The PDK used here is IHP SG13G2 with a modified .lib file: the timing, capacitance and power values were changed, while the .lef, .gds and wire RC files are unchanged. All results below are for the modified .lib, and differ from what the original PDK gives.

[src/rtl/cp0_exc_unit_pkg.sv]
// Shared MIPS CP0 definitions: register numbers, SR/Cause field positions,
// ExcCode values and the USER/HANDLER mode encoding.
package mips_defs;

   localparam logic [4:0] CP0_SR    = 5'd12;
   localparam logic [4:0] CP0_CAUSE = 5'd13;
   localparam logic [4:0] CP0_EPC   = 5'd14;
   localparam logic [4:0] CP0_PRID  = 5'd15;

   localparam int SR_IM_LSB    = 10;
   localparam int SR_EXL_BIT   = 1;
   localparam int SR_IE_BIT    = 0;
   localparam int CAUSE_BD_BIT = 31;
   localparam int CAUSE_IP_LSB = 10;
   localparam int CAUSE_EC_LSB = 2;

   localparam logic [4:0] EXC_NONE = 5'd0;
   localparam logic [4:0] EXC_INT  = 5'd0;
   localparam logic [4:0] EXC_ADEL = 5'd4;
   localparam logic [4:0] EXC_ADES = 5'd5;
   localparam logic [4:0] EXC_RI   = 5'd10;
   localparam logic [4:0] EXC_OV   = 5'd12;

   typedef enum logic {
      MODE_USER    = 1'b0,
      MODE_HANDLER = 1'b1
   } cp0_mode_e;

   // A faulting delay-slot instruction restarts at its branch, one word back.
   function automatic logic [31:0] restart_pc(input logic [31:0] pc, input logic bd);
      return bd ? (pc - 32'd4) : pc;
   endfunction

endpackage

[src/rtl/cp0_exc_unit_if.sv]
// Pipeline <-> CP0 exception unit signal bundle.
interface cp0_exc_unit_if;
   logic [4:0]  exc_code;
   logic [31:0] pc_m;
   logic        bd_m;
   logic        m_valid;
   logic [5:0]  hw_int;
   logic        cp0_we;
   logic [4:0]  cp0_addr;
   logic [31:0] cp0_wdata;
   logic        eret_m;
   logic [31:0] cp0_rdata;
   logic        exc_req;
   logic [31:0] exc_pc;
   logic [31:0] epc_out;

   modport master (
      output exc_code, pc_m, bd_m, m_valid, hw_int,
             cp0_we, cp0_addr, cp0_wdata, eret_m,
      input  cp0_rdata, exc_req, exc_pc, epc_out
   );

   modport slave (
      input  exc_code, pc_m, bd_m, m_valid, hw_int,
             cp0_we, cp0_addr, cp0_wdata, eret_m,
      output cp0_rdata, exc_req, exc_pc, epc_out
   );
endinterface

[src/rtl/cp0_exc_unit_int_sync.sv]
// Two-flop synchroniser for the asynchronous external interrupt lines.
module cp0_int_sync #(
   parameter int WIDTH = 6
) (
   input  logic             clk,
   input  logic             reset,
   input  logic [WIDTH-1:0] din,
   output logic [WIDTH-1:0] dout
);

   logic [WIDTH-1:0] meta;

   always_ff @(posedge clk or posedge reset) begin
      if (reset) begin
         meta <= '0;
         dout <= '0;
      end else begin
         meta <= din;
         dout <= meta;
      end
   end

endmodule

[src/rtl/cp0_exc_unit.sv]
// CP0 exception/interrupt unit at the end of M: holds SR/Cause/EPC/PRId,
// raises flush+redirect on exceptions/interrupts and serves mfc0/mtc0/eret.
module cp0_exc_unit
   import mips_defs::*;
#(
   parameter logic [31:0] HANDLER_ADDR = 32'h0000_4180,
   parameter logic [31:0] PRID_VAL     = 32'h0000_0000
) (
   input logic           clk,
   input logic           reset,
   cp0_exc_unit_if.slave bus
);

   cp0_mode_e   mode;
   logic [5:0]  sr_im;
   logic        sr_ie;
   logic        cause_bd;
   logic [5:0]  cause_ip;
   logic [4:0]  cause_exc;
   logic [31:0] epc;
   logic [5:0]  int_sync;

   logic        exl;
   logic        int_pend;
   logic        exc_pend;
   logic        exc_req;
   logic [31:0] sr_word;
   logic [31:0] cause_word;
   logic        unused_wdata;

   cp0_int_sync #(.WIDTH(6)) u_int_sync (
      .clk   (clk),
      .reset (reset),
      .din   (bus.hw_int),
      .dout  (int_sync)
   );

   // exc_req is forced low while reset is held so the flush never fires mid-reset.
   always_comb begin
      exl      = (mode == MODE_HANDLER);
      int_pend = (|(int_sync & sr_im)) & sr_ie & ~exl & bus.m_valid;
      exc_pend = (bus.exc_code != EXC_NONE) & ~exl & bus.m_valid;
      exc_req  = (int_pend | exc_pend) & ~reset;
   end

   always_ff @(posedge clk or posedge reset) begin
      if (reset) begin
         mode      <= MODE_USER;
         sr_im     <= '0;
         sr_ie     <= 1'b0;
         cause_bd  <= 1'b0;
         cause_ip  <= '0;
         cause_exc <= '0;
         epc       <= '0;
      end else begin
         cause_ip <= int_sync;
         if (exc_req) begin
            epc       <= restart_pc(bus.pc_m, bus.bd_m);
            cause_bd  <= bus.bd_m;
            cause_exc <= int_pend ? EXC_INT : bus.exc_code;
            mode      <= MODE_HANDLER;
         end else begin
            if (bus.cp0_we) begin
               case (bus.cp0_addr)
                  CP0_SR: begin
                     sr_im <= bus.cp0_wdata[SR_IM_LSB +: 6];
                     sr_ie <= bus.cp0_wdata[SR_IE_BIT];
                     mode  <= bus.cp0_wdata[SR_EXL_BIT] ? MODE_HANDLER : MODE_USER;
                  end
                  CP0_EPC: epc <= bus.cp0_wdata;
                  default: ;
               endcase
            end
            // eret is ordered after mtc0 so it always leaves HANDLER mode.
            if (bus.eret_m) begin
               mode <= MODE_USER;
            end
         end
      end
   end

   always_comb begin
      sr_word                          = '0;
      sr_word[SR_IM_LSB +: 6]          = sr_im;
      sr_word[SR_EXL_BIT]              = exl;
      sr_word[SR_IE_BIT]               = sr_ie;
      cause_word                       = '0;
      cause_word[CAUSE_BD_BIT]         = cause_bd;
      cause_word[CAUSE_IP_LSB +: 6]    = cause_ip;
      cause_word[CAUSE_EC_LSB +: 5]    = cause_exc;
   end

   always_comb begin
      case (bus.cp0_addr)
         CP0_SR:    bus.cp0_rdata = sr_word;
         CP0_CAUSE: bus.cp0_rdata = cause_word;
         CP0_EPC:   bus.cp0_rdata = epc;
         CP0_PRID:  bus.cp0_rdata = PRID_VAL;
         default:   bus.cp0_rdata = '0;
      endcase
   end

   assign bus.exc_req = exc_req;
   assign bus.exc_pc  = exc_req ? HANDLER_ADDR : epc;
   assign bus.epc_out = epc;

   assign unused_wdata = ^{bus.cp0_wdata[31:16], bus.cp0_wdata[9:2]};

endmodule
[src/flat_wrapper.sv]
// flat-port wrapper written by rule: the top's interface ports become plain ports
module cp0_exc_unit_flat import mips_defs::*;
#(
   parameter logic [31:0] HANDLER_ADDR = 32'h0000_4180,
   parameter logic [31:0] PRID_VAL     = 32'h0000_0000
)
  (clk, reset, bus_exc_code, bus_pc_m, bus_bd_m, bus_m_valid, bus_hw_int, bus_cp0_we, bus_cp0_addr, bus_cp0_wdata, bus_eret_m, bus_cp0_rdata, bus_exc_req, bus_exc_pc, bus_epc_out);
  cp0_exc_unit_if bus_i ();
  input logic clk;
  input logic reset;
  input wire logic [$bits(bus_i.exc_code)-1:0] bus_exc_code;
  input wire logic [$bits(bus_i.pc_m)-1:0] bus_pc_m;
  input wire logic [$bits(bus_i.bd_m)-1:0] bus_bd_m;
  input wire logic [$bits(bus_i.m_valid)-1:0] bus_m_valid;
  input wire logic [$bits(bus_i.hw_int)-1:0] bus_hw_int;
  input wire logic [$bits(bus_i.cp0_we)-1:0] bus_cp0_we;
  input wire logic [$bits(bus_i.cp0_addr)-1:0] bus_cp0_addr;
  input wire logic [$bits(bus_i.cp0_wdata)-1:0] bus_cp0_wdata;
  input wire logic [$bits(bus_i.eret_m)-1:0] bus_eret_m;
  output wire logic [$bits(bus_i.cp0_rdata)-1:0] bus_cp0_rdata;
  output wire logic [$bits(bus_i.exc_req)-1:0] bus_exc_req;
  output wire logic [$bits(bus_i.exc_pc)-1:0] bus_exc_pc;
  output wire logic [$bits(bus_i.epc_out)-1:0] bus_epc_out;
  assign bus_i.exc_code = bus_exc_code;
  assign bus_i.pc_m = bus_pc_m;
  assign bus_i.bd_m = bus_bd_m;
  assign bus_i.m_valid = bus_m_valid;
  assign bus_i.hw_int = bus_hw_int;
  assign bus_i.cp0_we = bus_cp0_we;
  assign bus_i.cp0_addr = bus_cp0_addr;
  assign bus_i.cp0_wdata = bus_cp0_wdata;
  assign bus_i.eret_m = bus_eret_m;
  assign bus_cp0_rdata = bus_i.cp0_rdata;
  assign bus_exc_req = bus_i.exc_req;
  assign bus_exc_pc = bus_i.exc_pc;
  assign bus_epc_out = bus_i.epc_out;
  cp0_exc_unit #(.HANDLER_ADDR(HANDLER_ADDR), .PRID_VAL(PRID_VAL)) u_core (.clk(clk), .reset(reset), .bus(bus_i));
endmodule
[config.mk]
export PLATFORM = ihp-sg13g2
export DESIGN_NAME = cp0_exc_unit_flat
export DESIGN_NICKNAME = d
export VERILOG_FILES = /design/src/rtl/cp0_exc_unit_pkg.sv /design/src/rtl/cp0_exc_unit_if.sv /design/src/rtl/cp0_exc_unit_int_sync.sv /design/src/rtl/cp0_exc_unit.sv /design/src/flat_wrapper.sv
export SDC_FILE = /design/constraint.sdc
export NUM_CORES = 1
export LEC_CHECK = 0
export BUFFER_PORTS_ARGS = -buffer_cell sg13g2_buf_1
export CORE_MARGIN = 25
export CORE_UTILIZATION = 42
export CTS_BUF_LIST = sg13g2_buf_8
export CTS_CLUSTER_SIZE = 8
export DETAILED_ROUTE_END_ITERATION = 8
export HOLD_SLACK_MARGIN = 0.12
export LIB_FILES = /design/modified/sg13g2_stdcell_typ_1p20V_25C.lib
export PLACE_DENSITY_LB_ADDON = 0.1
export SLEW_MARGIN = 20
export SYNTH_ARGS = -nofsm -noshare
export SYNTH_HDL_FRONTEND = slang
export SYNTH_SLANG_ARGS = --single-unit
export TNS_END_PERCENT = 1
[constraint.sdc]
create_clock -name clk -period 1 [get_ports clk]
set_input_delay 0.15 -clock clk [delete_from_list [all_inputs] [get_ports clk]]
set_output_delay 0.15 -clock clk [all_outputs]
set_load 0.01 [all_outputs]
[ihp-sg13g2_excerpts/config.mk]
# Excerpt of ihp-sg13g2/config.mk
# A value set with ?= is a default, which the design's own settings replace.
export DONT_USE_CELLS += \
sg13g2_lgcp_1 \
sg13g2_sighold \
sg13g2_slgcp_1 \
sg13g2_dfrbp_2
export CORE_MARGIN ?= 17.5
export PLACE_DENSITY ?= 0.65
export MIN_ROUTING_LAYER    ?= Metal2
export MAX_ROUTING_LAYER    ?= Metal5
[ihp-sg13g2_excerpts/tech.lef]
# Excerpt of ihp-sg13g2/lef/sg13g2_tech.lef
LAYER Metal1
  TYPE ROUTING ;
  DIRECTION HORIZONTAL ;
  PITCH 0.42 ;
  WIDTH 0.16 ;
END Metal1
LAYER Metal2
  TYPE ROUTING ;
  DIRECTION VERTICAL ;
  PITCH 0.48 ;
  WIDTH 0.20 ;
END Metal2
LAYER Metal3
  TYPE ROUTING ;
  DIRECTION HORIZONTAL ;
  PITCH 0.42 ;
  WIDTH 0.20 ;
END Metal3
LAYER Metal4
  TYPE ROUTING ;
  DIRECTION VERTICAL ;
  PITCH 0.48 ;
  WIDTH 0.20 ;
END Metal4
LAYER Metal5
  TYPE ROUTING ;
  DIRECTION HORIZONTAL ;
  PITCH 0.42 ;
  WIDTH 0.20 ;
END Metal5
# Excerpt of ihp-sg13g2/lef/sg13g2_stdcell.lef
SITE CoreSite
  CLASS CORE ;
  SIZE 0.48 BY 3.78 ;
END CoreSite
[ihp-sg13g2_excerpts/setRC.tcl]
# Excerpt of ihp-sg13g2/setRC.tcl
# kohm/um and pF/um, for estimates until the routed wires are extracted.
set_layer_rc -layer Metal2 -resistance 2.53519E-03 -capacitance 1.69121E-04
set_layer_rc -layer Metal3 -resistance 1.54329E-03 -capacitance 1.82832E-04
set_layer_rc -layer Metal4 -resistance 6.31424E-04 -capacitance 1.66454E-04
set_layer_rc -layer Metal5 -resistance 6.84051E-04 -capacitance 8.57431E-05
set_wire_rc -signal -resistance 2.07259E-03 -capacitance 1.73072E-04
set_wire_rc -clock -resistance 2.48603E-03 -capacitance 1.44812E-04
[ihp-sg13g2_excerpts/modified/cells.lib]
/* Modified .lib (not the original IHP SG13G2 values) */
/* Excerpt of the modified library that the flow read. It holds, for a selection of cell families,
   the type with the most total area after synthesis (run 1). It also covers part of the worst setup
   path after synthesis (run 1). Delay tables are given for some arcs of that path, cut to the rows
   and columns near its slews and loads. Of an arc's conditions, only those that set its delay on
   the path are kept. Further tables are examples, with their first few index points only.
   Everything else is left out. */
/* /design/modified/sg13g2_stdcell_typ_1p20V_25C.lib (modified) */
library (sg13g2_stdcell_typ_1p20V_25C) {
  delay_model : table_lookup;
  capacitive_load_unit (1,pf);
  leakage_power_unit : "1pW";
  time_unit : "1ns";
  voltage_unit : "1V";
  nom_voltage : 1.2;
  power_lut_template (POWER_7x7ds1) {
    variable_1 : input_transition_time;
    variable_2 : total_output_net_capacitance;
  }
  lu_table_template (TIMING_DELAY_7x7ds1) {
    variable_1 : input_net_transition;
    variable_2 : total_output_net_capacitance;
  }
  power_lut_template (passive_POWER_7x1ds1) {
    variable_1 : input_transition_time;
  }
  cell (sg13g2_a22oi_1) {
    area : 10.8486;
    cell_leakage_power : 145.808;
    pin (Y) {
      direction : "output";
      function : "!((A1*A2)+(B1*B2))";
      timing () {
        related_pin : "A2";
        timing_sense : negative_unate;
        timing_type : combinational;
        when : "(A1 * B1)";
        cell_rise (TIMING_DELAY_7x7ds1) {
          index_1 ("0.0186, 0.0966, 0.174");
          index_2 ("0.001, 0.0234");
          values ( \
            "0.0466575, 0.146049", \
            "0.0694923, 0.171723", \
            "0.083787, 0.193274" \
          );
        }
      }
    }
    pin (A1) {
      direction : "input";
      capacitance : 0.00226564;
    }
    pin (A2) {
      direction : "input";
      capacitance : 0.00225985;
    }
    pin (B1) {
      direction : "input";
      capacitance : 0.00221765;
    }
    pin (B2) {
      direction : "input";
      capacitance : 0.00220123;
    }
  }
  cell (sg13g2_and2_1) {
    area : 9.072;
    cell_leakage_power : 149.995;
    pin (X) {
      direction : "output";
      function : "(A*B)";
      timing () {
        related_pin : "B";
        timing_sense : positive_unate;
        timing_type : combinational;
        cell_rise (TIMING_DELAY_7x7ds1) {
          index_1 ("0.0186, 0.0966");
          index_2 ("0.001, 0.0234");
          values ( \
            "0.0595261, 0.117354", \
            "0.0854969, 0.143988" \
          );
        }
      }
      internal_power () {
        related_pin : "B";
        rise_power (POWER_7x7ds1) {
          index_1 ("0.0186, 0.0966");
          index_2 ("0.001, 0.0234, 0.039");
          values ( \
            "0.00882037, 0.00927466, 0.00927731", \
            "0.00854209, 0.00894876, 0.0090575" \
          );
        }
      }
    }
    pin (A) {
      direction : "input";
      capacitance : 0.00183064;
    }
    pin (B) {
      direction : "input";
      capacitance : 0.00182601;
    }
  }
  cell (sg13g2_buf_4) {
    area : 14.5152;
    cell_leakage_power : 458.801;
    pin (X) {
      direction : "output";
      function : "A";
    }
    pin (A) {
      direction : "input";
      capacitance : 0.00288768;
    }
  }
  cell (sg13g2_buf_8) {
    area : 23.5872;
    pin (X) {
      direction : "output";
      function : "A";
      timing () {
        related_pin : "A";
        timing_sense : positive_unate;
        timing_type : combinational;
        cell_rise (TIMING_DELAY_7x7ds1) {
          index_1 ("0.0186, 0.0966, 0.174");
          index_2 ("0.001, 0.1872");
          values ( \
            "0.0374332, 0.0862364", \
            "0.0627646, 0.112356", \
            "0.0792449, 0.130152" \
          );
        }
      }
    }
    pin (A) {
      direction : "input";
      capacitance : 0.00668131;
    }
  }
  cell (sg13g2_dfrbpq_1) {
    area : 48.9888;
    cell_leakage_power : 745.353;
    pin (Q) {
      direction : "output";
      function : "IQ";
      timing () {
        related_pin : "CLK";
        timing_sense : non_unate;
        timing_type : rising_edge;
        cell_rise (TIMING_DELAY_7x7ds1) {
          index_1 ("0.0186, 0.0966");
          index_2 ("0.001, 0.0234, 0.039");
          values ( \
            "0.104729, 0.148443, 0.177464", \
            "0.129902, 0.174, 0.2031" \
          );
        }
      }
    }
    pin (CLK) {
      direction : "input";
      capacitance : 0.00232653;
      internal_power () {
        rise_power (passive_POWER_7x1ds1) {
          index_1 ("0.0186, 0.0966");
          values ( \
            "0.00961072, 0.00927463" \
          );
        }
      }
    }
    pin (D) {
      direction : "input";
      capacitance : 0.00119248;
    }
    pin (RESET_B) {
      direction : "input";
      capacitance : 0.00427279;
    }
    ff (IQ,IQN) {
      clear : "RESET_B'";
      clocked_on : "CLK";
      next_state : "D";
    }
  }
  cell (sg13g2_inv_1) {
    area : 5.4432;
    cell_leakage_power : 74.9738;
    pin (Y) {
      direction : "output";
      function : "!(A)";
      timing () {
        related_pin : "A";
        timing_sense : negative_unate;
        timing_type : combinational;
        cell_rise (TIMING_DELAY_7x7ds1) {
          index_1 ("0.0186, 0.0966, 0.174");
          index_2 ("0.001, 0.0234");
          values ( \
            "0.0121332, 0.0500892", \
            "0.0235017, 0.0751536", \
            "0.029181, 0.0950077" \
          );
        }
      }
    }
    pin (A) {
      direction : "input";
      capacitance : 0.0025807;
    }
  }
  cell (sg13g2_mux2_1) {
    area : 18.144;
    cell_leakage_power : 320.241;
    pin (X) {
      direction : "output";
      function : "(!S*A0)+(S*A1)";
      timing () {
        related_pin : "A0";
        timing_sense : positive_unate;
        timing_type : combinational;
        cell_rise (TIMING_DELAY_7x7ds1) {
          index_1 ("0.0186, 0.0966");
          index_2 ("0.001, 0.0234, 0.039");
          values ( \
            "0.0606548, 0.114873, 0.148953", \
            "0.08792, 0.142394, 0.176548" \
          );
        }
      }
      internal_power () {
        related_pin : "S";
        rise_power (POWER_7x7ds1) {
          index_1 ("0.0186, 0.0966");
          index_2 ("0.001, 0.0234, 0.039");
          values ( \
            "0.00780602, 0.00813334, 0.00815699", \
            "0.00772747, 0.00803819, 0.00808841" \
          );
        }
      }
    }
    pin (A0) {
      direction : "input";
      capacitance : 0.00272494;
    }
    pin (A1) {
      direction : "input";
      capacitance : 0.00282692;
    }
    pin (S) {
      direction : "input";
      capacitance : 0.0049493;
    }
  }
  cell (sg13g2_nand2_1) {
    area : 7.2576;
    cell_leakage_power : 168.991;
    pin (Y) {
      direction : "output";
      function : "!(A*B)";
    }
    pin (A) {
      direction : "input";
      capacitance : 0.00213559;
    }
    pin (B) {
      direction : "input";
      capacitance : 0.00220381;
    }
  }
  cell (sg13g2_nand2b_1) {
    area : 9.072;
    pin (Y) {
      direction : "output";
      function : "!(!A_N*B)";
      timing () {
        related_pin : "B";
        timing_sense : negative_unate;
        timing_type : combinational;
        cell_fall (TIMING_DELAY_7x7ds1) {
          index_1 ("0.0186, 0.0966");
          index_2 ("0.001, 0.0234");
          values ( \
            "0.0215776, 0.0755284", \
            "0.0348664, 0.0957406" \
          );
        }
      }
    }
    pin (A_N) {
      direction : "input";
      capacitance : 0.00165921;
    }
    pin (B) {
      direction : "input";
      capacitance : 0.00223877;
    }
  }
  cell (sg13g2_nor4_1) {
    area : 10.8864;
    cell_leakage_power : 178.574;
    pin (Y) {
      direction : "output";
      function : "!(A+B+C+D)";
      timing () {
        related_pin : "A";
        timing_sense : negative_unate;
        timing_type : combinational;
        cell_rise (TIMING_DELAY_7x7ds1) {
          index_1 ("0.0186, 0.0966");
          index_2 ("0.001, 0.0234, 0.039");
          values ( \
            "0.0637285, 0.210431, 0.311283", \
            "0.0776386, 0.22477, 0.325878" \
          );
        }
      }
    }
    pin (A) {
      direction : "input";
      capacitance : 0.00197125;
    }
    pin (B) {
      direction : "input";
      capacitance : 0.00198198;
    }
    pin (C) {
      direction : "input";
      capacitance : 0.00196174;
    }
    pin (D) {
      direction : "input";
      capacitance : 0.00186951;
    }
  }
  cell (sg13g2_o21ai_1) {
    area : 9.072;
    cell_leakage_power : 143.103;
    pin (Y) {
      direction : "output";
      function : "!((A1+A2)*B1)";
      timing () {
        related_pin : "A1";
        timing_sense : negative_unate;
        timing_type : combinational;
        cell_rise (TIMING_DELAY_7x7ds1) {
          index_1 ("0.0186, 0.0966");
          index_2 ("0.001, 0.0234");
          values ( \
            "0.0541416, 0.181138", \
            "0.0772321, 0.207386" \
          );
        }
      }
    }
    pin (A1) {
      direction : "input";
      capacitance : 0.00249495;
    }
    pin (A2) {
      direction : "input";
      capacitance : 0.00247204;
    }
    pin (B1) {
      direction : "input";
      capacitance : 0.00237513;
    }
  }
  cell (sg13g2_or2_1) {
    area : 9.072;
    cell_leakage_power : 165.449;
    pin (X) {
      direction : "output";
      function : "(A+B)";
      timing () {
        related_pin : "A";
        timing_sense : positive_unate;
        timing_type : combinational;
        cell_rise (TIMING_DELAY_7x7ds1) {
          index_1 ("0.0186, 0.0966");
          index_2 ("0.001, 0.0234, 0.039");
          values ( \
            "0.0332564, 0.0721812, 0.0978067", \
            "0.0551829, 0.0944165, 0.120073" \
          );
        }
      }
    }
    pin (A) {
      direction : "input";
      capacitance : 0.00167875;
    }
    pin (B) {
      direction : "input";
      capacitance : 0.00156204;
    }
  }
  cell (sg13g2_xnor2_1) {
    area : 14.5152;
    cell_leakage_power : 255.145;
    pin (Y) {
      direction : "output";
      function : "!(A^B)";
      timing () {
        related_pin : "A";
        timing_sense : non_unate;
        timing_type : combinational;
        cell_rise (TIMING_DELAY_7x7ds1) {
          index_1 ("0.0186, 0.0966, 0.174");
          index_2 ("0.001, 0.0234, 0.039");
          values ( \
            "0.0331816, 0.113713, 0.168572", \
            "0.0499821, 0.133336, 0.188416", \
            "0.0604188, 0.150284, 0.20584" \
          );
        }
      }
    }
    pin (A) {
      direction : "input";
      capacitance : 0.00528448;
    }
    pin (B) {
      direction : "input";
      capacitance : 0.00478301;
    }
  }
}
The following results are with the modified .lib, not the original.
; After elaboration in Yosys (flattened, before gate mapping)
; Cells that the tools add are included.
; W data, S select, Z words.
[op_classes]
add_sub_neg = 1
eq_ne = 3
n_mux = 12
n_bitwise = 11
reduce_logical = 9
[op_table]
columns = operator, n
row1 = $mux W32, 5
row2 = $pmux W32 S3, 1
row3 = $sub A32 B3 Y32 const B, 1
row4 = $eq A5 B4 Y1 const B, 3
row5 = $and A1 B1 Y1, 6
row6 = $and A6 B6 Y6, 1
row7 = $reduce_bool A3 Y1, 2
row8 = $reduce_or A6 Y1, 1
row9 = $mux W1, 5
row10 = $mux W5, 1
row11 = $reduce_bool A5 Y1, 1
row12 = $reduce_and A2 Y1, 2
row13 = $reduce_bool A2 Y1, 2
row14 = $not A1 Y1, 3
row15 = $reduce_and A3 Y1, 1
row16 = $or A1 B1 Y1, 1
[word_totals]
ff_bits = 64
inputBits = 86
output_inout_bits = 97
wordCells = 45

; Logic depth before layout (Yosys ltp)
; Gate-level depths: netlist (run 1).
[depth]
ltp_word = 9
ltp_mapped = 8
mapped_depth_nobuf = 5

; Modules after synthesis
; From an unflattened synthesis (run 1), not the netlist that was laid out.
[unflattened]
cells_unflattened = 402
area_unflattened_um2 = 6890.2
[modules_own_cells]
columns = module, instances, cells_each, area_each_um2, seq_area_each_um2
row1 = cp0_exc_unit, 1, 389, 6295.1, 2547.4
row2 = cp0_int_sync, 1, 13, 595.1, 587.9

; Worst setup path after synthesis (run 1)
; Ideal clock, no wire load.
[synth_path]
path_kind = input-to-output
start = input port bus_exc_code[3]
end = output port bus_exc_pc[27]
arrival_time_ns = 0.555
t_required_ns = 0.850
slack_ns = 0.295
path_stages = 7
cell_sequence = nor4_1 -> nand2b_1 -> a22oi_1 -> buf_2 -> buf_8 -> buf_4 -> and2_1
[synth_between]
elab_chain_cells = 6
[synth_rtl]
columns = element, line
row1 = "start, declared", flat_wrapper.sv:11  ; input wire logic [$bits(bus_i.exc_code)-1:0] bus_exc_code;
row2 = $reduce_bool A5 Y1, cp0_exc_unit.sv:42  ; exc_pend = (bus.exc_code != EXC_NONE) & ~exl & bus.m_valid;
row3 = $and A1 B1 Y1 (2 in series), cp0_exc_unit.sv:42
row4 = $or A1 B1 Y1, cp0_exc_unit.sv:43  ; exc_req = (int_pend | exc_pend) & ~reset;
row5 = $and A1 B1 Y1, cp0_exc_unit.sv:43
row6 = $mux W32, cp0_exc_unit.sv:104  ; assign bus.exc_pc = exc_req ? HANDLER_ADDR : epc;
row7 = "end, declared", flat_wrapper.sv:22  ; output wire logic [$bits(bus_i.exc_pc)-1:0] bus_exc_pc;
; No other way between the ends.

; Worst setup path after layout (run 1)
[layout_path]
start = register u_core.sr_im[3]
end = output port bus_exc_pc[9]
[layout_between]
elab_chain_cells = 8
[layout_rtl]
columns = element, line
row1 = "start, declared", cp0_exc_unit.sv:15  ; logic [5:0] sr_im;
row2 = "start signal, assigned", cp0_exc_unit.sv:66  ; sr_im <= bus.cp0_wdata[SR_IM_LSB +: 6];
row3 = $and A6 B6 Y6, cp0_exc_unit.sv:41  ; int_pend = (|(int_sync & sr_im)) & sr_ie & ~exl & bus.m_valid;
row4 = $reduce_or A6 Y1, cp0_exc_unit.sv:41
row5 = $and A1 B1 Y1 (3 in series), cp0_exc_unit.sv:41
row6 = $or A1 B1 Y1, cp0_exc_unit.sv:43
row7 = $and A1 B1 Y1, cp0_exc_unit.sv:43
row8 = $mux W32, cp0_exc_unit.sv:104
; No other way between the ends.

; Use of the excerpt's cells after synthesis (run 1)
[synth_cells_by_type]
columns = cell_type, n, area_um2
row1 = dfrbpq_1, 64, 3135.3
row2 = mux2_1, 48, 870.9
row3 = and2_1, 50, 453.6
row4 = o21ai_1, 36, 326.6
row5 = nand2_1, 40, 290.3
row6 = xnor2_1, 19, 275.8
row7 = a22oi_1, 18, 195.3
row8 = buf_4, 9, 130.6
row9 = inv_1, 23, 125.2
row10 = buf_8, 5, 117.9
row11 = nor4_1, 9, 98.0
row12 = nand2b_1, 7, 63.5
row13 = or2_1, 6, 54.4
row14 = other types (17), 72, 763.9
row15 = total, 406, 6901.3

; Cell delays on the worst setup path before layout (run 1)
; Ideal clock, no wire load.
[synth_launch]
path_kind = input-to-output
port_arrival_ns = 0.1500
[synth_path_arcs]
columns = cell_type, pins, edge_in_out, input_slew_ns, fanout, load_cap_pF, arc_delay_ns, out_arrival_ns
row1 = nor4_1, A to Y, fall to rise, 0.0000, 1, 0.0023, 0.0691, 0.2191
row2 = nand2b_1, B to Y, rise to fall, 0.0561, 1, 0.0022, 0.0311, 0.2502
row3 = a22oi_1, A2 to Y, fall to rise, 0.0183, 1, 0.0021, 0.0514, 0.3015
row4 = buf_2, A to X, rise to rise, 0.0460, 5, 0.0148, 0.0606, 0.3621
row5 = buf_8, A to X, rise to rise, 0.0286, 10, 0.0290, 0.0480, 0.4102
row6 = buf_4, A to X, rise to rise, 0.0190, 10, 0.0228, 0.0596, 0.4697
row7 = and2_1, B to X, rise to rise, 0.0267, 1, 0.0100, 0.0855, 0.5552
[synth_capture]
arrival_time_ns = 0.5552
t_required_ns = 0.8500
slack_ns = 0.2948

The following results are with the modified .lib, not the original.
==> flow_summary.yaml, run 1 <==
placed_design:
  dpl.cell_count: 611
  postPlaceCellArea_mm2: 0.00825
  port_buffers: 182
  dp_hpwl_um: 15600
  gp_congestion: 0.580
run_status:
  outcome: "finished with violations"
  failed_checks: "max-fanout violations"
worst_setup_path:
  worstPathCellList: "a22oi_1 -> nand3_1 -> a22oi_1 -> buf_2 -> buf_8 -> buf_8 -> and2_1 -> buf_2"
  critPathLaunch: "u_core.sr_im[3]$_DFFE_PP0P_"
  crit_slowest_cell: "dfrbpq_2"
  path_class: "register to primary output"
  crit_fanout: 8
  worstPathRequired_ns: 0.85
  rr_startpoint: "u_core.sr_im[3]$_DFFE_PP0P_"
  endpoint_kind: "primary output"
  cp_slowest_stage_delay_ns: 0.12
  cpLargestDelayFamily: "buffers and inverters"
  critPathArrivalTime_ns: 0.82
  worstPathBufferInverterCount: 4
  crit_path_start_kind: "register"
synthesis:
  synth_area_mm2: 0.00690
  synth_area_leader_cell: "dfrbpq_1"
  synthTopCellsByArea: "dfrbpq_1 (45%), mux2_1 (13%), and2_1 (6.6%)"
  synth_top_area_share_pct: 45.4
  syn_avg_cell_area_um2: 17.0
  ys_types: 30
  syn_inst: 406
  synth.net_count: 492
  synth_seq_area_share_pct: 45.4
  synth-warning-count: 1
  synthFlopType: "dfrbpq_1"
  ys_seq_elements: 64
final_layout:
  finalNonFillerCells: 641
  area_growth_pct: 29.9
  antenna_cells: 0
  fin_util_pct: 56.3
  drive_gt1_share_pct: 10.6
  stdcell_area_mm2: 0.00896
  final_nets: 729
  final_cell_mix: "buf_1 (200), dfrbpq_1 (62), and2_1 (50)"
  final_common_cell: "buf_1"
clock_tree:
  clkSinkCount: 64
  cts_root_buf: "buf_8"
  cts_tree: "done"
  path_clk_slew_ns: 0.02
  clockBufferDepth: 2
  worstSkewPairLatency_ns: 0.13
  htree_levels: 4
  cts_buffers: 17
grt:
  antenna_found_initial: 0
  grt_pass1_vias: 3742
  gr-total-overflow: 0
  grt_start_max_net_pins: 17
  grt_pass1_wl_um: 27000
  grt_use_total_pct: 7.73
route:
  wl_um: 18400
  vias: 3508
  drt-metal2-wl_um: 9630
  first_iter_violations: 110
  wl_metal4_um: 152
  dr.pass1.iters: 4
  via_per_inst: 5.47
  dr_wl_metal3_um: 8630
  drc: 0
  post_drt_wl_per_cell_um: 28.7
  postRouteAntennaNets: 0
  top_layer: "Metal4"
floorplanning:
  core_area_mm2: 0.0159
  num_rows: 33
  die-area_mm2: 0.0318
  num_tap_cells: 0
  die_h_um: 178
  io_pins: 183
  die_w_um: 178
  initial_core_util_pct: 43.3
pwr:
  p_sw_mw: 1.47
  switching_share_pct: 20.1
  internal-power_mw: 5.83
  p_seq_share_pct: 50.2
  p_leak_nw: 817
  irDropWorstVdd_mv: 20.6
  p_comb_share_pct: 19.5
  p_clk_share_pct: 30.4
  p_per_area_mw_per_mm2: 814
timing:
  fmax_mhz: 1030
  final.min_clock_period_ns: 0.973
  hold_viol_final: 0
  finalSetupViolCount: 0
  skew_ns: 0.00387
  hold_slack_ns: 0.124
  tightestPinTransition_ns: 0.165
  slew_viol_final: 0
  rsz0062_at_grt: "true"
  drv_fanout: 1
  relSlewSlack_pct: 93.4
  period_share_pct: 97.3
flow_run:
  cap_violations: 0
hold_path:
  worstHoldStart: "u_core.u_int_sync.meta[0]$_DFF_PP0_"
  hold_class: "register to register"
stage by stage:
stage | total power, mW | setup TNS [ns] | setup slack (ns)
after floorplan | 4.33 | 0 | 0.197
after global placement | 4.97 | 0 | 0.102
after detailed placement | 5.00 | 0 | 0.0390
after CTS | 7.31 | 0 | 0.00160
after global routing | 7.64 | -0.991 | -0.0530
final | 7.30 | 0 | 0.0268
worst register-to-register path, stage by stage, from the launching register on:
cell,delay (ns)
dfrbpq_2,0.12
a22oi_1,0.10
nand3_1,0.09
a22oi_1,0.10
buf_4,0.10
nand2b_1,0.14
mux2_1,0.14
cells by family after synthesis:
group / synth area share (%)
xor+xnor: 5.68
flops: 45.4
simple gates: 20.7
buf+inv: 7.41
compound gates: 8.14
mux: 12.6
registers in the layout, summed over array words and instances, names as in the netlist:
signal	count
u_core.bus.epc_out	32
u_core.cause_ip	6
u_core.sr_im	6
u_core.u_int_sync.dout	6
u_core.u_int_sync.meta	6
u_core.cause_exc	5
u_core.cause_bd	1
u_core.exl	1
u_core.sr_ie	1
path summary, 6_finish.rpt:
| check | to | slack (ns) | depth (start not counted) |
|---|---|---|---|
| max | bus_exc_pc[9] | 0.03 | 8 |
| max in group asynchronous | u_core.sr_im[4]$_DFFE_PP0P_ | 0.50 | 4 |
| max reg2reg | u_core.sr_ie$_DFFE_PP0P_ | 0.14 | 6 |
| min reg2reg | u_core.u_int_sync.dout[0]$_DFF_PP0_ | 0.12 | 0 |
| min | u_core.u_int_sync.dout[0]$_DFF_PP0_ | 0.12 | 0 |
| min in group asynchronous | u_core.bus.epc_out[0]$_DFFE_PP0P_ | 0.22 | 2 |
synth_stat cells, types with 3 or more instances:
library cell,count
a21oi_1,3
a22oi_1,18
and2_1,50
buf_1,9
buf_2,8
buf_4,9
buf_8,5
dfrbpq_1,64
inv_1,23
mux2_1,48
nand2_1,40
nand2b_1,7
nand3_1,7
nand4_1,4
nor2_1,8
nor3_1,8
nor4_1,9
nor4_2,3
o21ai_1,36
or2_1,6
or4_1,3
xnor2_1,19
xor2_1,8
per-layer routing:
layer / vias to the layer above / track usage (%)
Metal5: - / 0
Metal4: 0 / 0
Metal3: 27 / 12.9
Metal2: 1580 / 18.6
Metal1: 1901 / -
power groups by stage:
stage	logic (mW)	registers, mW	clock network (mW)
final	1.42	3.66	2.22
after global routing	1.58	3.71	2.35
after CTS	1.39	3.67	2.25
after detailed placement	1.32	3.68	0
after global placement	1.31	3.66	0
after floorplan	0.666	3.66	0
repair_timing:
| action | in CTS | in global routing |
|---|---|---|
| hold buffers | 6 | 0 |
| endpoints found under the hold margin | 6 | 0 |
| pin swaps | 3 | 3 |
| gates cloned | 0 | 0 |
| gates resized for setup | 23 | 20 |
| setup endpoints to repair | 30 | 27 |
| setup buffers | 2 | 6 |
final cells by class:
| cell class | instances | area, µm² |
|---|---|---|
| clock buffer | 17 | 401 |
| fill | 922 | 6960 |
| inverter | 23 | 125 |
| multi-input combinational | 288 | 3260 |
| sequential | 64 | 3140 |
| timing repair buffer | 249 | 2040 |
Note: power is estimated with default switching activity, not from simulation.
==> run 2, diff against run 1 <==
==> constraint.sdc (replaced) <==
create_clock -name clk -period 1 [get_ports clk]
set_input_delay 0.1 -clock clk [delete_from_list [all_inputs] [get_ports clk]]
set_output_delay 0.1 -clock clk [all_outputs]
set_load 0.01 [all_outputs]
The following results are with the modified .lib, not the original.
==> run 2 against run 1 <==
The run still ends with max-fanout violations unresolved. Worst hold slack about the same. Register-to-register slack better by 0.04 ns. Sequential share of layout area down 0.58 points. Die area unchanged. Critical path depth up 1. Cell area up 1.6%. Maximum frequency up 6.4%. Sequential power about the same. Combinational power about the same. Count of clock-buffer cells in the layout unchanged. Critical path type is now input port to primary output.
==> flow_summary.yaml, run 2 (synthesis results as in run 1) <==
worst_setup_path:
  crit_slowest_cell: "dlygate4sd3_1"
  cpMostUsedCell: "buf_2"
  cp_slowest_stage_delay_ns: 0.24
  worstPathRequired_ns: 0.90
  r2r_end: "u_core.sr_im[0]$_DFFE_PP0P_"
  worstPathBufferInverterCount: 6
  critPathLaunch: "bus_exc_code[4]"
  crit_fanout: 7
  worstSetupEndpoint: "bus_exc_pc[25]"
  r2r_setup_slack_ns: 0.18
  reg2regPathDepth: 6
  worst-path-stages: 9
  endpoint_kind: "primary output"
  critPathArrivalTime_ns: 0.81
  path_class: "input port to primary output"
  crit_path_start_kind: "input port"
  cpLargestDelayFamily: "buffers and inverters"
  worstPathCellList: "dlygate4sd3_1 -> buf_1 -> nand2b_1 -> a22oi_1 -> buf_4 -> buf_8 -> buf_2 -> and2_1 -> buf_2"
  rr_startpoint: "u_core.sr_im[3]$_DFFE_PP0P_"
pwr:
  irDropWorstVdd_mv: 13.8
  p_leak_nw: 813
  p_clk_share_pct: 30.6
  p_seq_share_pct: 50.2
  p_per_area_mw_per_mm2: 799
  internal-power_mw: 5.81
  p_sw_mw: 1.47
  p_comb_share_pct: 19.2
  total_power_mw: 7.28
  switching_share_pct: 20.2
timing:
  skew_ns: 0.00244
  finalSetupViolCount: 0
  period_share_pct: 91.5
  hold_viol_final: 0
  relSlewSlack_pct: 91.1
  drv_fanout: 1
  slew_viol_final: 0
  fmax_mhz: 1090
  tightestPinTransition_ns: 0.222
  rsz0062_at_grt: "false"
  final.min_clock_period_ns: 0.915
  setup-tns-final_ns: 0
route:
  wl_um: 18900
  drc: 0
  wl_metal4_um: 167
  first_iter_violations: 187
  postRouteAntennaNets: 0
  dr.pass1.iters: 4
  drt-metal2-wl_um: 9780
  vias: 3594
  via_per_inst: 5.52
  post_drt_wl_per_cell_um: 29.1
  dr_wl_metal3_um: 8980
clock_tree:
  path_clk_slew_ns: 0.02
  clkSinkCount: 64
  htree_levels: 4
  worstSkewPairLatency_ns: 0.13
  clockBufferDepth: 2
  cts_tree: "done"
  postCtsSetupRepairBufs: 0
  cts_buffers: 17
  cts_root_buf: "buf_8"
grt:
  grt_start_max_net_pins: 17
  grt_use_total_pct: 8.08
  grt_pass1_wl_um: 28100
  grt_pass1_vias: 3908
  antenna_found_initial: 0
  gr-total-overflow: 0
run_status:
  failed_checks: "max-fanout violations"
  outcome: "finished with violations"
final_layout:
  final_common_cell: "buf_1"
  area_growth_pct: 32.0
  stdcell_area_mm2: 0.00911
  final_nets: 739
  fin_util_pct: 57.2
  drive_gt1_share_pct: 6.91
  antenna_cells: 0
  final_cell_mix: "buf_1 (212), dfrbpq_1 (63), and2_1 (50)"
  largest_reg_flops: 32
floorplanning:
  io_pins: 183
  num_rows: 33
  die_h_um: 178
  initial_core_util_pct: 43.3
  core_area_mm2: 0.0159
  num_tap_cells: 0
  die_w_um: 178
  die-area_mm2: 0.0318
placed_design:
  postPlaceCellArea_mm2: 0.00821
  gp_congestion: 0.573
  port_buffers: 182
  dp_hpwl_um: 15800
flow_run:
  cap_violations: 0
hold_path:
  hold_class: "input port to register"
## run 2: changes by cell type in the layout (fill, tap and decap cells not counted), moves of 3 or more
cell           change
buf_8              -3
buf_1             +12
buf_2             -18
dlygate4sd3_1     +21
## run 2: timing repair
item,CTS,global route
hold buffers,26,1
endpoints found under the hold margin,23,1
setup endpoints to repair,0,32
gates resized for setup,0,19
## run 2: stage by stage
step / hold WS [ns] / setup slack, ns / std cells
final: 0.125 / 0.0853 / 651
after global placement: 0.122 / 0.168 / 607
after detailed placement: 0.122 / 0.121 / 607
after global routing: 0.121 / 0.00131 / 651
after floorplan: 0.121 / 0.247 / 406
after CTS: 0.120 / 0.00828 / 650
## run 2: power by group through the flow
stage	sequential (mW)	clock, mW	combinational, mW
after CTS	3.66	2.26	1.40
after global routing	3.71	2.38	1.55
after detailed placement	3.67	0	1.31
after global placement	3.66	0	1.30
final	3.66	2.22	1.40
after floorplan	3.66	0	0.666
## run 2: worst register-to-register path, stage by stage (launching register included)
cell and delay (ns):
dfrbpq_2 0.12, a22oi_1 0.08, nand3_1 0.08, a22oi_1 0.08
buf_2 0.08, nand2b_1 0.15, mux2_1 0.14
## run 2: worst min path at each step
stage	start	to	slack (ns)	cells past startpoint
finish	bus_cp0_wdata[11]	u_core.sr_im[1]$_DFFE_PP0P_	0.12	2
global route	bus_cp0_wdata[14]	u_core.sr_im[4]$_DFFE_PP0P_	0.12	2
CTS	bus_cp0_wdata[11]	u_core.sr_im[1]$_DFFE_PP0P_	0.12	2
detailed placement	u_core.u_int_sync.meta[2]$_DFF_PP0_	u_core.u_int_sync.dout[2]$_DFF_PP0_	0.12	0
global placement	u_core.u_int_sync.meta[0]$_DFF_PP0_	u_core.u_int_sync.dout[0]$_DFF_PP0_	0.12	0
floorplan	u_core.u_int_sync.meta[0]$_DFF_PP0_	u_core.u_int_sync.dout[0]$_DFF_PP0_	0.12	0
## run 2: cell type report
class / count / area [µm²]
Timing Repair Buffer: 259 / 2180
Fill cell: 885 / 6820
Clock buffer: 17 / 401
Inverter: 23 / 125
Multi-Input combinational cell: 288 / 3270
Sequential cell: 64 / 3140
## run 2: layer usage
layer / up-vias / global-route usage [%] / share of wire (%)
Metal5: - / 0 / 0
Metal4: 0 / 0 / 0.88
Metal3: 45 / 13.8 / 47
Metal2: 1627 / 19.0 / 52
Metal1: 1922 / - / -
==> run 3, diff against run 2 <==
--- a/config.mk
+++ b/config.mk
@@ -5,6 +5,7 @@
 export SDC_FILE = /design/constraint.sdc
 export NUM_CORES = 1
 export LEC_CHECK = 0
+export ABC_AREA = 1
 export BUFFER_PORTS_ARGS = -buffer_cell sg13g2_buf_1
 export CORE_MARGIN = 25
 export CORE_UTILIZATION = 42
@@ -13,7 +14,7 @@
 export DETAILED_ROUTE_END_ITERATION = 8
 export HOLD_SLACK_MARGIN = 0.12
 export LIB_FILES = /design/modified/sg13g2_stdcell_typ_1p20V_25C.lib
-export PLACE_DENSITY_LB_ADDON = 0.1
+export PLACE_DENSITY = 0.7
 export SLEW_MARGIN = 20
 export SYNTH_ARGS = -nofsm -noshare
 export SYNTH_HDL_FRONTEND = slang
The following results are with the modified .lib, not the original.
==> run 3 against run 2 <==
The run still ends with max-fanout violations unresolved. Routed wire length rose by 13%. Maximum frequency fell by 5.5%. Die area rose by 3.9%. Non-clock buffer count rose by 12. Worst hold slack barely moved. Cell count rose by 24%. Critical path type is now input port to register. Largest cell class unchanged. Highest routed layer is now Metal5.
==> flow_summary.yaml, run 3 <==
timing:
  hold_viol_final: 0
  rsz0062_at_grt: "true"
  skew_ns: 0.00408
  drv_fanout: 1
  fmax_mhz: 1030
  final.min_clock_period_ns: 0.968
  hold_slack_ns: 0.125
  period_share_pct: 96.8
  relSlewSlack_pct: 94.6
  slew_viol_final: 0
  finalSetupViolCount: 0
  tightestPinTransition_ns: 0.137
worst_setup_path:
  path_class: "input port to register"
  crit_path_start_kind: "input port"
  r2r_end: "u_core.bus.epc_out[22]$_DFFE_PP0P_"
  worstSetupEndpoint: "u_core.exl$_DFFE_PP0P_"
  rr_startpoint: "u_core.sr_im[4]$_DFFE_PP0P_"
  critPathArrivalTime_ns: 1.02
  reg2regPathDepth: 11
  critPathLaunch: "bus_exc_code[1]"
  worstPathRequired_ns: 1.05
  crit_fanout: 8
  r2r_setup_slack_ns: 0.14
  endpoint_kind: "register"
final_layout:
  finalNonFillerCells: 805
  area_growth_pct: 33.0
  drive_gt1_share_pct: 8.57
  antenna_cells: 0
  multiInputGateArea_mm2: 0.00327
  stdcell_area_mm2: 0.00968
  largest_reg_flops: 32
  final_nets: 893
  final_cell_mix: "buf_1 (216), nor2_1 (103), nand2_1 (79)"
  seqCellArea_mm2: 0.00314
  final_common_cell: "buf_1"
  nFillCells: 987
synthesis:
  synth_area_leader_cell: "dfrbpq_1"
  synth-compound-area-share_pct: 10.9
  synth_comb_area_leader: "simple AND/OR/NAND/NOR gates"
  ys_types: 31
  synth_area_mm2: 0.00728
  synthMuxAreaShare_pct: 0
  yosysMostFrequentCell: "nor2_1"
  synth_seq_area_share_pct: 43.1
  synth_top_area_share_pct: 43.1
  synthTopCellsByArea: "dfrbpq_1 (43%), nor2_1 (10%), nand2_1 (7.9%)"
  synthXorXnorAreaFrac_pct: 0.598
  synthFlopType: "dfrbpq_1"
  synth_simple_gate_area_share_pct: 33.4
  syn_inst: 541
  synthTopCellsByCount: "nor2_1 (103), nand2_1 (79), inv_1 (72), dfrbpq_1 (64), o21ai_1 (36)"
  synth-warning-count: 1
  syn_avg_cell_area_um2: 13.5
  synth.net_count: 627
  ys_seq_elements: 64
clock_tree:
  clkSinkCount: 64
  path_clk_slew_ns: 0.02
  htree_levels: 4
  clockBufferDepth: 2
  cts_root_buf: "buf_8"
  cts_tree: "done"
  cts_buffers: 17
  worstSkewPairLatency_ns: 0.13
  postCtsSetupRepairBufs: 0
flow_run:
  cap_violations: 0
placed_design:
  gp_congestion: 0.600
  port_buffers: 182
  dpl.cell_count: 741
  dp_hpwl_um: 17700
  postPlaceCellArea_mm2: 0.00850
route:
  via_per_inst: 5.49
  postRouteAntennaNets: 0
  dr.pass1.iters: 8
  drc: 0
  first_iter_violations: 200
  vias: 4418
  wl_um: 21400
  dr_wl_metal3_um: 9650
  drt-metal2-wl_um: 11100
  post_drt_wl_per_cell_um: 26.6
  wl_metal4_um: 690
floorplanning:
  num_rows: 34
  initial_core_util_pct: 43.2
  num_tap_cells: 0
  core_area_mm2: 0.0168
  die_w_um: 182
  die_h_um: 182
  io_pins: 183
  die-area_mm2: 0.0330
run_status:
  outcome: "finished with violations"
  failed_checks: "max-fanout violations"
grt:
  grt_pass1_wl_um: 32200
  gr-total-overflow: 0
  grt_pass1_vias: 4545
  antenna_found_initial: 0
  grt_start_max_net_pins: 17
  grt_use_total_pct: 8.77
pwr:
  p_comb_share_pct: 21.1
  p_sw_mw: 1.56
  p_seq_share_pct: 48.5
  total_power_mw: 7.29
  irDropWorstVdd_mv: 16.0
  p_clk_share_pct: 30.4
  internal-power_mw: 5.73
  p_per_area_mw_per_mm2: 753
  switching_share_pct: 21.3
  p_leak_nw: 849
hold_path:
  hold_class: "register to register"
==> run 3: changes by cell type after synthesis, moves of 7 or more <==
cell	previous run	this run
nor2_1	8	103
and2_1	50	1
inv_1	23	72
mux2_1	48	0
nand2_1	40	79
a21oi_1	3	31
nand3_1	7	26
xnor2_1	19	1
nor2b_1	1	15
nand2_2	0	9
nor2_2	2	11
nor4_1	9	0
buf_8	5	12
==> run 3: critical path, stage by stage <==
cell	delay (ns)
dlygate4sd3_1	0.24
buf_1	0.05
nor4_2	0.09
nand2_1	0.04
nand2b_2	0.05
buf_2	0.09
nand2_2	0.05
nor2_1	0.03
a21oi_1	0.02
dlygate4sd3_1	0.25
==> run 3: power by group through the flow <==
stage               combinational (mW)  clock, mW  sequential (mW)
floorplan                        0.688          0             3.57
global placement                  1.35          0             3.54
detailed placement                1.37          0             3.55
CTS                               1.54       2.22             3.54
global route                      1.72       2.34             3.57
finish                            1.54       2.21             3.53
==> run 3: layout make-up <==
class	instances	share of cell area, %
flip-flops and latches	64	32.4
multi-input cells	374	33.8
inverters	79	4.82
clock buffers	17	4.14
repair buffers	271	24.9
==> run 3: stage by stage <==
step                util (%)  worst slack, ns  setup TNS [ns]
finish                  57.5           0.0323               0
global placement        50.5            0.258               0
detailed placement      50.5            0.231               0
floorplan                  -            0.234               0
global route            57.5          -0.0280         -0.0280
CTS                     57.4           0.0105               0
==> run 3: timing repair <==
item | CTS | global route
hold buffers | 47 | 0
hold endpoints to repair | 45 | 0
resized for setup | 0 | 8
endpoints found under the setup margin | 0 | 15
==> run 3: cells by family after synthesis <==
family / count (synthesis)
compound gates: 84
xor+xnor: 3
buf+inv: 103
flops: 64
simple gates: 287
==> run 3: routing by layer <==
layer	GRT usage (%)	part of all wire, %	vias up
Metal5	0	0.079	-
Metal2	22.0	52	2028
Metal4	0	3.2	2
Metal1	-	-	2280
Metal3	13.9	45	108
==> run 3: how the worst min path moves through the flow <==
stage | from | end | slack [ns] | cells after the start
floorplan | u_core.u_int_sync.meta[0]$_DFF_PP0_ | u_core.u_int_sync.dout[0]$_DFF_PP0_ | 0.12 | 0
global placement | u_core.u_int_sync.meta[4]$_DFF_PP0_ | u_core.u_int_sync.dout[4]$_DFF_PP0_ | 0.12 | 0
detailed placement | u_core.u_int_sync.meta[3]$_DFF_PP0_ | u_core.u_int_sync.dout[3]$_DFF_PP0_ | 0.12 | 0
CTS | bus_cp0_wdata[31] | u_core.bus.epc_out[31]$_DFFE_PP0P_ | 0.12 | 4
global route | u_core.u_int_sync.meta[4]$_DFF_PP0_ | u_core.u_int_sync.dout[4]$_DFF_PP0_ | 0.13 | 0
finish | u_core.u_int_sync.meta[0]$_DFF_PP0_ | u_core.u_int_sync.dout[0]$_DFF_PP0_ | 0.12 | 0
